===== src/rtl/kpn_pkg.sv =====
// kpn_pkg: shared types and defaults for KPN node schedulers.
package kpn_pkg;
  localparam int KPN_DATA_WIDTH = 16;
  typedef enum logic [1:0] {IDLE, FETCH, LATCH, EMIT} kpn_split_state_t;
endpackage


===== src/rtl/kpn_sat_counter.sv =====
// kpn_sat_counter: saturating up-counter with synchronous clear.
module kpn_sat_counter #(
  parameter int WIDTH = 16
) (
  input  logic             clk,
  input  logic             rst_n,
  input  logic             inc,
  input  logic             clear,
  output logic [WIDTH-1:0] count
);
  logic [WIDTH-1:0] count_q, count_d;
  always_comb count_d = clear ? '0 : (inc && !(&count_q)) ? count_q + WIDTH'(1) : count_q;
  always_ff @(posedge clk or negedge rst_n)
    if (!rst_n) count_q <= '0;
    else count_q <= count_d;
  assign count = count_q;
endmodule


===== src/rtl/kpn_split_scheduler.sv =====
// kpn_split_scheduler: moves one input token to two output FIFOs with blocking-write semantics.
module kpn_split_scheduler
  import kpn_pkg::*;
#(
  parameter int DATA_WIDTH = KPN_DATA_WIDTH,
  parameter int CNT_WIDTH  = 16
) (
  input  logic                  clk,
  input  logic                  rst_n,
  input  logic                  enable,
  input  logic                  in_empty,
  input  logic [DATA_WIDTH-1:0] in_data,
  output logic                  in_rd,
  input  logic                  out1_full,
  input  logic                  out2_full,
  output logic                  out1_wr,
  output logic                  out2_wr,
  output logic [DATA_WIDTH-1:0] out1_data,
  output logic [DATA_WIDTH-1:0] out2_data,
  output logic                  busy,
  output logic [CNT_WIDTH-1:0]  token_count,
  output logic [CNT_WIDTH-1:0]  stall_count
);
  kpn_split_state_t      state_q, state_d;
  logic [DATA_WIDTH-1:0] token_q, token_d;
  logic                  done1_q, done1_d, done2_q, done2_d;
  logic [CNT_WIDTH-1:0]  tok_cnt_q, tok_cnt_d;
  logic                  emit, fin, stall;
  always_comb begin
    emit      = state_q == EMIT;
    in_rd     = state_q == FETCH;
    busy      = state_q != IDLE;
    out1_wr   = emit && !done1_q && !out1_full;
    out2_wr   = emit && !done2_q && !out2_full;
    fin       = emit && (done1_q || out1_wr) && (done2_q || out2_wr);
    stall     = emit && ((!done1_q && out1_full) || (!done2_q && out2_full));
    state_d   = state_q;
    token_d   = token_q;
    done1_d   = done1_q | out1_wr;
    done2_d   = done2_q | out2_wr;
    tok_cnt_d = fin ? tok_cnt_q + CNT_WIDTH'(1) : tok_cnt_q;
    case (state_q)
      IDLE:  state_d = (enable && !in_empty) ? FETCH : IDLE;
      FETCH: state_d = LATCH;
      LATCH: begin
        state_d = EMIT;
        token_d = in_data;
        done1_d = 1'b0;
        done2_d = 1'b0;
      end
      default: state_d = fin ? IDLE : EMIT;
    endcase
  end
  always_ff @(posedge clk or negedge rst_n)
    if (!rst_n) begin
      state_q   <= IDLE;
      token_q   <= '0;
      done1_q   <= 1'b0;
      done2_q   <= 1'b0;
      tok_cnt_q <= '0;
    end else begin
      state_q   <= state_d;
      token_q   <= token_d;
      done1_q   <= done1_d;
      done2_q   <= done2_d;
      tok_cnt_q <= tok_cnt_d;
    end
  kpn_sat_counter #(.WIDTH(CNT_WIDTH)) u_stall_cnt (
    .clk   (clk),
    .rst_n (rst_n),
    .inc   (stall),
    .clear (1'b0),
    .count (stall_count)
  );
  assign out1_data   = token_q;
  assign out2_data   = token_q;
  assign token_count = tok_cnt_q;
endmodule


===== config.mk =====
export PLATFORM = ihp-sg13g2
export DESIGN_NAME = kpn_split_scheduler
export DESIGN_NICKNAME = d
export VERILOG_FILES = /design/src/rtl/kpn_pkg.sv /design/src/rtl/kpn_sat_counter.sv /design/src/rtl/kpn_split_scheduler.sv
export SDC_FILE = /design/constraint.sdc
export NUM_CORES = 1
export LEC_CHECK = 0
export BUFFER_PORTS_ARGS = -buffer_cell sg13g2_buf_4
export CAP_MARGIN = 20
export CORE_MARGIN = 25
export CORE_UTILIZATION = 48
export CTS_CLUSTER_SIZE = 4
export DETAILED_ROUTE_END_ITERATION = 8
export PLACE_DENSITY = 0.75
export SLEW_MARGIN = 15
export SYNTH_ARGS = -nofsm -noshare
export SYNTH_HDL_FRONTEND = slang
export SYNTH_HIERARCHICAL = 1
export SYNTH_SLANG_ARGS = --single-unit

===== constraint.sdc =====
create_clock -name clk -period 2.6 [get_ports clk]
set_clock_uncertainty 0.05 [all_clocks]
set_input_delay 0.13 -clock clk [delete_from_list [all_inputs] [get_ports clk]]
set_output_delay 0.13 -clock clk [all_outputs]
set_load 0.05 [all_outputs]

==> run metrics, run 1 <==
status=finished clean; wire per inst=between 20 and 30 um; Cell variety after synth=24; fraction of the mapped netlist area in compound gates=between 4 and 5%; Power Density=approximately 530 mW/mm^2; residual DRC count=0; DP HPWL=between 7000 and 8000 um; FF-to-FF path depth=7; layout cell share with drive strength beyond 1=roughly a third; Metal2 WL=4650 um; worst-path fanout max=6; post-synthesis simple-gate area fraction=18.8%; static leakage=225 nW; IO Port Bufs=just under 90; highest-count cells in the layout ignoring fill and taps=98 x buf_4, 52 x dfrbpq_1, 21 x mux2_1; vias in the first global route=1940; Crit path required time=2.67 ns; RSZ-0062 raised after global routing=false; post_cts resized=0; Hold Path Sink=out1_data[6]; Initial Util=slightly above 50%; fin crit share=61.6%; Slew Limit Fails=0; core area=0.00862 mm^2; Metal4 routed WL=49 um; f_max=around 620 MHz; Hold Violations, Final=0; Max-slew headroom=85.1%; GRT Total Usage=~5.8%; ANT cells=0; maximum VDD drop=a little over 5 mV; Final TNS setup=0 ns; commonest non-fill, non-tap cell in the layout=buf_4; worst reg-to-reg setup slack=between 0.9 and 1 ns; CP Class=reg -> reg; XOR/XNOR Fraction of Synth Area=under 10%; post-route ant nets=0; Seq cells post-synth=52; total CTS buffers=9; critical path startpoint=done2_q; gp weighted congestion=about 0.54; Post-Syn Nets=248; die height=146 um; drt first-iter violations=slightly above 100; iteration count of the initial detailed-routing pass=4; CTS tree=done; Seq/Total Area, Yosys=around three fifths; reg2reg start=done2_q; Cells after Synth=226; hold path startpoint=in_data[6]; Post-Route WL=slightly below 9000 um; crit path DAT=1.67 ns; global-route wire length before repair=approximately 14000 um; worst hold path class=in -> reg; largest family of logic cells by synthesized area=simple AND/OR/NAND/NOR gates; Hold Crit Depth=2; Top FF cell, synth=dfrbpq_1; Final nets=339; Clock Pin Slew Worst Setup and Hold Paths=about 0.05 ns; vias per cell=5.65; final cell utilization of the core=between 60% and 70%; Power, Total=~3.1 mW; dpl ws=0.985 ns; Tightest Pin Transition=between 0.3 and 0.4 ns; initial antenna violation count=0; IO Count=90; Avg Inst Size Synth=19.4 um^2; Synth-to-Final Area Change=31.4%; hold buffers post-CTS=0; overflow left after global routing=0; CTS max path bufs=2; Final Critical Period=between 1.5 and 2 ns; fin worst setup slack=0.999 ns; number of max-cap violations=0; Final Cell Area=slightly below 0.006 mm^2; tap cell count=0; max-fanout violation count=0; Post-Syn Area=between 0.004 and 0.005 mm^2; largest net degree at the start of global routing=19; Via Count=1801; critical path endpoint category=flip-flop; WL Metal3=between 4000 and 5000 um; Yosys warnings=4; Die X=146 um; worst skew pair latency=0.23 ns; Final setup viols=0; clock sink count=52; FP Rows=24; placed inst area=0.00561 mm^2; Startpoint Class=flip-flop; end of the worst register-to-register path=u_stall_cnt/count[13]; Root Buffer=buf_4; mux share of post-synthesis cell area=under 10%; Post-CTS Setup Bufs=0; H-tree Lvls=3; Die Footprint=between 0.02 and 0.025 mm^2; Fill cells=~410
routing by layer:
metal / global-route usage (%) / share of wire [%]
Metal2: 14.0 / 52
Metal5: 0 / 0
Metal3: 9.76 / 47
Metal4: 0 / 0.55
cells by family (layout without fill, tap and decap cells):
group	Yosys count	in the layout
flops	52	52
buf+inv	30	123
mux	21	21
compound gates	21	21
xor+xnor	16	16
other cells	1	1
simple gates	85	85
per-stage QoR:
stage | hold WS (ns) | instances
6_report | 0.0328 | 319
5_1_grt | 0.00675 | 319
4_1_cts | 0.0239 | 319
3_5_place_dp | 0.234 | 306
3_3_place_gp | 0.224 | 306
2_1_floorplan | 0.177 | 226
layout make-up:
| type | count | area [um^2] | area share (%) |
|---|---|---|---|
| tie | 1 | 7.26 | 0.126 |
| inverter | 10 | 54.4 | 0.944 |
| timing repair buffer | 100 | 1370 | 23.8 |
| multi-input combinational | 143 | 1630 | 28.3 |
| sequential | 52 | 2550 | 44.2 |
| clock inverter | 4 | 21.8 | 0.378 |
| clock buffer | 9 | 131 | 2.27 |
cell usage after synthesis (2+ instances only):
| cell type | number | area [um^2] |
|---|---|---|
| o21ai_1 | 7 | 63.5 |
| mux2_1 | 21 | 381 |
| nor2_1 | 14 | 102 |
| and2_1 | 3 | 27.2 |
| xor2_1 | 5 | 72.6 |
| nand2_1 | 11 | 79.8 |
| nand3_1 | 11 | 99.8 |
| inv_1 | 10 | 54.4 |
| nand4_1 | 9 | 98.0 |
| dfrbpq_1 | 52 | 2550 |
| and3_1 | 3 | 38.1 |
| buf_1 | 20 | 145 |
| nor4_2 | 3 | 65.3 |
| a21oi_1 | 13 | 118 |
| and4_1 | 4 | 58.1 |
| xnor2_1 | 11 | 160 |
| nor3_1 | 10 | 90.7 |
| nand2b_1 | 2 | 18.1 |
| nor2b_1 | 12 | 109 |
registers in the layout, indices dropped and copies added (netlist names):
| signal | flops |
|---|---|
| out1_data | 16 |
| token_count | 16 |
| u_stall_cnt/count | 16 |
| state_q | 2 |
| done1_q | 1 |
| done2_q | 1 |
report_power, final:
part	total (mW)	internal, mW	switching, mW
sequential	1.51	1.38	0.128
combinational	1.27	0.493	0.776
clock	0.300	0.132	0.168
total	3.08	2.00	1.07
how the worst max path moves through the flow:
stage	end	slack (ns)	depth (start not counted)
finish	u_stall_cnt/count[13]	1.0	7
global route	u_stall_cnt/count[13]	0.86	7
CTS	u_stall_cnt/count[13]	1.01	7
detailed placement	u_stall_cnt/count[13]	0.98	8
global placement	u_stall_cnt/count[13]	1.04	8
floorplan	u_stall_cnt/count[13]	1.21	7
critical path: stages (launching register included):
cell      delay (ns)
dfrbpq_1        0.20
nor2b_1         0.14
nor3_1          0.15
nor2_1          0.22
nand3_1         0.19
nor4_2          0.19
and3_1          0.19
mux2_1          0.16
No activity file was read; power rests on OpenSTA's default activity.
==> run 2: changes to the inputs <==
==> constraint.sdc (replaced) <==
create_clock -name clk -period 1.6 [get_ports clk]
set_clock_uncertainty 0.05 [all_clocks]
set_input_delay 0.08 -clock clk [delete_from_list [all_inputs] [get_ports clk]]
set_output_delay 0.08 -clock clk [all_outputs]
set_load 0.05 [all_outputs]
==> run metrics, run 2 (synthesized netlist as in run 1, its figures left out) <==
status=finished clean; Final Critical Period=1.41 ns (-0.190 ns); Final setup viols=0 (unchanged); die height=146 um (unchanged); post-route ant nets=0 (unchanged); FF-to-FF path depth=7 (unchanged); residual DRC count=0 (unchanged); Slew Limit Fails=0 (unchanged); Synth-to-Final Area Change=38.9%; ANT cells=0 (unchanged); CTS max path bufs=2 (unchanged); final cell utilization of the core=70.7% (+3.8 points); gp weighted congestion=0.546 (+0.17%); CP Class=reg -> reg; vias per cell=5.49 (-2.7%); maximum VDD drop=11.3 mV (+120%); reg2reg start=done1_q; DP HPWL=7360 um (+2.0%); core area=0.00862 mm^2 (unchanged); GRT Total Usage=6.20% (+0.38 points); Die Footprint=0.0212 mm^2 (unchanged); worst hold path class=in -> reg; critical path's largest stage delay=0.20 ns (-0.02 ns); dpl ws=0.117 ns (-0.867 ns); clock sink count=52 (unchanged); worst skew pair latency=0.23 ns (about the same); Fill cells=405 (-0.98%); WL Metal3=4160 um (-0.88%); Final TNS setup=0 ns (unchanged); Metal2 WL=5130 um (+10%); drt first-iter violations=157 (+54%); tap cell count=0 (unchanged); commonest non-fill, non-tap cell in the layout=buf_4; critical path endpoint category=flip-flop; Metal4 routed WL=94 um (+92%); Metal3 GRT Util=9.53% (-0.23 points); Final nets=361 (+6.5%); overflow left after global routing=0 (unchanged); total CTS buffers=9 (unchanged); Root Buffer=buf_4; highest-count cells in the layout ignoring fill and taps=98 x buf_4, 52 x dfrbpq_1, 21 x mux2_1; iteration count of the initial detailed-routing pass=4 (unchanged); Via Count=1873 (+4.0%); Max-slew headroom=86.7% (+1.6 points); initial antenna violation count=0 (unchanged); worst reg-to-reg setup slack=0.19 ns (-0.81 ns); highest-delay cell along the critical path=dfrbpq_1; static leakage=205 nW (-8.7%); Clock Pin Slew Worst Setup and Hold Paths=0.05 ns (about the same); CP top delay family=simple AND/OR/NAND/NOR gates; largest net degree at the start of global routing=19 (unchanged); worst-path fanout max=4 (-2); global-route wire length before repair=14500 um (+5.6%); hold path startpoint=out2_full; Hold Violations, Final=0 (unchanged); Tightest Pin Transition=0.334 ns (-0.0404 ns); IO Port Bufs=89 (unchanged); Hold Crit Depth=4 (+2); WP buf/inv=0 (unchanged); number of max-cap violations=0 (unchanged); max-fanout violation count=0 (unchanged); fin worst setup slack=0.189 ns (-0.810 ns); IO Count=90 (unchanged); Hold Path Sink=done2_q; H-tree Lvls=3 (unchanged); end of the worst register-to-register path=u_stall_cnt/count[13]; area occupied by multi-input gates=0.00164 mm^2 (+0.22%); Initial Util=50.9% (unchanged); vias in the first global route=2007 (+3.5%); Startpoint Class=flip-flop; Metal4 Use GR=0% (unchanged); Die X=146 um (unchanged); Crit path required time=1.67 ns (-1.00 ns); layout cell share with drive strength beyond 1=30.8% (-1.5 points); grt peak-use layer=Metal2; Power Density=831 mW/mm^2 (+56%); CTS tree=done; register area=0.00255 mm^2 (unchanged); fin crit share=88.2% (+27 points); FP Rows=24 (unchanged); Metal2 GRT Util=16.0% (+2.0 points); worst-path cell chain=nor2b_1, nor3_1, nor2_2, nand3_1, nor4_2, and3_1, mux2_1; f_max=709 MHz (+13%); wire per inst=27.5 um (-1.3%); RSZ-0062 raised after global routing=false; Post-Route WL=9390 um (+5.5%); crit path DAT=1.48 ns (-0.19 ns)
[run 2: changes by cell type in the layout (fill, tap and decap cells not counted)]
cell	delta
buf_2	+1
nor2_2	+1
nor2_1	-1
dlygate4sd3_1	+18
buf_1	+3
[run 2: routing by layer]
metal / vias up / part of all wire, %
Metal2: 821 / 55
Metal1: 1033 / -
Metal3: 19 / 44
Metal4: 0 / 1.0
Metal5: - / 0
[run 2: where the power goes]
part / switching, mW / internal [mW] / total [mW]
Combinational: 1.28 / 0.838 / 2.12
Sequential: 0.221 / 2.24 / 2.46
Clock: 0.268 / 0.215 / 0.483
[run 2: worst register-to-register path, delay by kind of cell (launching register included)]
family           cells  stage delay (ns)
and+or+nand+nor      6             0.90
muxes                1             0.16
DFF                  1             0.20
[run 2: timing repair]
| item | 4_1_cts | 5_1_grt |
|---|---|---|
| endpoints found under the hold margin | 20 | 0 |
| setup buffers | 0 | 0 |
| gates resized for setup | 0 | 1 |
| setup endpoints to repair | 0 | 1 |
| hold buffers | 18 | 0 |
[run 2: through the flow]
stage	hold slack, ns	std cells	area [um^2]	total power, mW
3_3_place_gp	0.223	310	5640	4.57
5_1_grt	0.0291	341	6090	5.30
2_1_floorplan	0.127	226	4390	3.79
4_1_cts	0.0363	341	6090	5.12
3_5_place_dp	0.228	310	5640	4.60
6_report	0.0451	341	6090	5.07
[run 2: layout make-up]
class / count / area share (%)
Clock buffer: 9 / 2.14
Clock inverter: 4 / 0.357
Multi-Input combinational cell: 143 / 26.9
Timing Repair Buffer: 122 / 27.8
Inverter: 10 / 0.893
Tie cell: 1 / 0.119
Sequential cell: 52 / 41.8
[run 2: worst max path at each step]
| stage | start | to | cells after the start |
|---|---|---|---|
| final | done1_q | u_stall_cnt/count[13] | 7 |
| after global routing | done2_q | u_stall_cnt/count[13] | 7 |
| after CTS | done2_q | u_stall_cnt/count[13] | 7 |
| after detailed placement | done2_q | u_stall_cnt/count[13] | 7 |
| after global placement | out2_full | u_stall_cnt/count[13] | 8 |
| after floorplan | done2_q | u_stall_cnt/count[13] | 7 |
==> run 3: changes to the inputs <==
--- a/config.mk
+++ b/config.mk
@@ -12,6 +12,7 @@
 export CTS_CLUSTER_SIZE = 4
 export DETAILED_ROUTE_END_ITERATION = 8
 export PLACE_DENSITY = 0.75
+export SETUP_SLACK_MARGIN = 0.3
 export SLEW_MARGIN = 15
 export SYNTH_ARGS = -nofsm -noshare
 export SYNTH_HDL_FRONTEND = slang
==> run metrics, run 3 (synthesized netlist as in run 1, its figures left out) <==
total CTS buffers=9 (unchanged); Power Density=815 mW/mm^2 (-1.9%); Initial Util=50.9% (unchanged); Clock Pin Slew Worst Setup and Hold Paths=0.05 ns (about the same); H-tree Lvls=3 (unchanged); Hold Crit Depth=3 (-1); fin crit share=80.8% (-7.4 points); ANT cells=0 (unchanged); Final TNS setup=0 ns (unchanged); FP Rows=24 (unchanged); static leakage=200 nW (-2.8%); final cell utilization of the core=73.4% (+2.8 points); residual DRC count=0 (unchanged); f_max=774 MHz (+9.2%); global-route wire length before repair=15000 um (+3.3%); CP Class=reg -> reg; placed inst area=0.00566 mm^2 (+0.26%); hold path startpoint=enable; Synth-to-Final Area Change=44.3%; Hold Violations, Final=0 (unchanged); Fin Hold WS=0.0257 ns (-0.0194 ns); Tightest Pin Transition=0.283 ns (-0.0511 ns); overflow left after global routing=0 (unchanged); layout cell share with drive strength beyond 1=33.5% (+2.7 points); iteration count of the initial detailed-routing pass=4 (unchanged); tap cell count=0 (unchanged); drt first-iter violations=139 (-11%); CTS max path bufs=2 (unchanged); Die Footprint=0.0212 mm^2 (unchanged); worst-path fanout max=4 (unchanged); initial antenna violation count=0 (unchanged); crit path DAT=1.36 ns (-0.12 ns); vias in the first global route=2082 (+3.7%); worst hold path class=in -> reg; maximum VDD drop=6.25 mV (-45%); GRT Total Usage=6.30% (+0.10 points); core area=0.00862 mm^2 (unchanged); Final Critical Period=1.29 ns (-0.118 ns); Final nets=384 (+6.4%); DP HPWL=7530 um (+2.3%); gp weighted congestion=0.556 (+1.9%); die height=146 um (unchanged); worst skew pair latency=0.23 ns (about the same); commonest non-fill, non-tap cell in the layout=buf_4; Max-slew headroom=88.7% (+2.0 points); largest net degree at the start of global routing=19 (unchanged); FF-to-FF path depth=10 (+3); critical path startpoint=done2_q; post-route ant nets=0 (unchanged); IO Count=90 (unchanged); Final setup viols=0 (unchanged); Hold Path Sink=state_q[0]; Die X=146 um (unchanged); vias per cell=5.70 (+3.7%); CTS tree=done; number of max-cap violations=0 (unchanged); RSZ-0062 raised after global routing=true; clock sink count=52 (unchanged); status=finished clean; wire per inst=27.0 um (-1.7%); Slew Limit Fails=0 (unchanged); max-fanout violation count=0 (unchanged); IO Port Bufs=89 (unchanged); reg2reg start=done2_q; Final Cell Area=0.00633 mm^2 (+3.9%); Startpoint Class=flip-flop; Root Buffer=buf_4; end of the worst register-to-register path=u_stall_cnt/count[4]; Post-Route WL=9840 um (+4.9%); Via Count=2073 (+11%); highest-count cells in the layout ignoring fill and taps=98 x buf_4, 49 x dfrbpq_1, 34 x buf_1; Crit path required time=1.67 ns (about the same); worst reg-to-reg setup slack=0.31 ns (+0.12 ns); critical path endpoint category=flip-flop
run 3: changes by cell type in the layout (fill, tap and decap cells not counted), moves of 2 or more:
cell,change
nor2b_2,+2
nor2b_1,-2
buf_1,+20
nor3_2,+4
dfrbpq_1,-3
buf_2,+3
nor3_1,-4
dfrbpq_2,+3
run 3: per-stage QoR:
| step | cells | worst slack [ns] | power, mW |
|---|---|---|---|
| after floorplan | 226 | 0.312 | 3.81 |
| after global placement | 309 | 0.228 | 4.58 |
| after detailed placement | 309 | 0.199 | 4.61 |
| after CTS | 348 | 0.304 | 5.15 |
| after global routing | 364 | 0.209 | 5.39 |
| final | 364 | 0.308 | 5.16 |
run 3: report_power, final:
group          switching [mW]  internal (mW)
registers               0.225           2.25
logic                    1.32          0.890
clock network           0.266          0.215
run 3: repair_timing:
item,in CTS,in global routing
gates resized for setup,3,8
endpoints found under the hold margin,17,0
pin swaps,4,8
hold buffers,17,0
setup endpoints to repair,7,25
setup buffers,9,16
run 3: worst max-delay path by stage:
stage	endpoint	slack, ns	depth (start not counted)
floorplan	u_stall_cnt/count[13]	0.31	7
global placement	u_stall_cnt/count[13]	0.23	8
detailed placement	u_stall_cnt/count[13]	0.20	8
CTS	u_stall_cnt/count[14]	0.30	9
global route	u_stall_cnt/count[14]	0.21	9
finish	u_stall_cnt/count[4]	0.31	10
run 3: cell type report:
class | instances | area [um^2]
flip-flops and latches | 52 | 2550
fillers | 362 | 2290
inverters | 10 | 54.4
clock buffers | 9 | 131
clock inverters | 4 | 21.8
tie cells | 1 | 7.26
multi-input cells | 143 | 1690
repair buffers | 145 | 1880
run 3: per-layer routing:
metal / wire length [um] / GRT usage [%] / up-vias
Metal3: 4150 / 9.27 / 40
Metal1: - / - / 1079
Metal4: 139 / 0 / 0
Metal2: 5560 / 16.8 / 954
Metal5: 0 / 0 / -
run 3: worst max-delay path, cell delays in order (launching register included):
cell and delay (ns):
dfrbpq_1 0.20, nor2b_2 0.07, nor3_2 0.06, nor2_2 0.08, buf_1 0.10, buf_1 0.07, and4_2 0.20, nand3_1 0.13
buf_2 0.12, a21oi_2 0.06, nor3_1 0.04
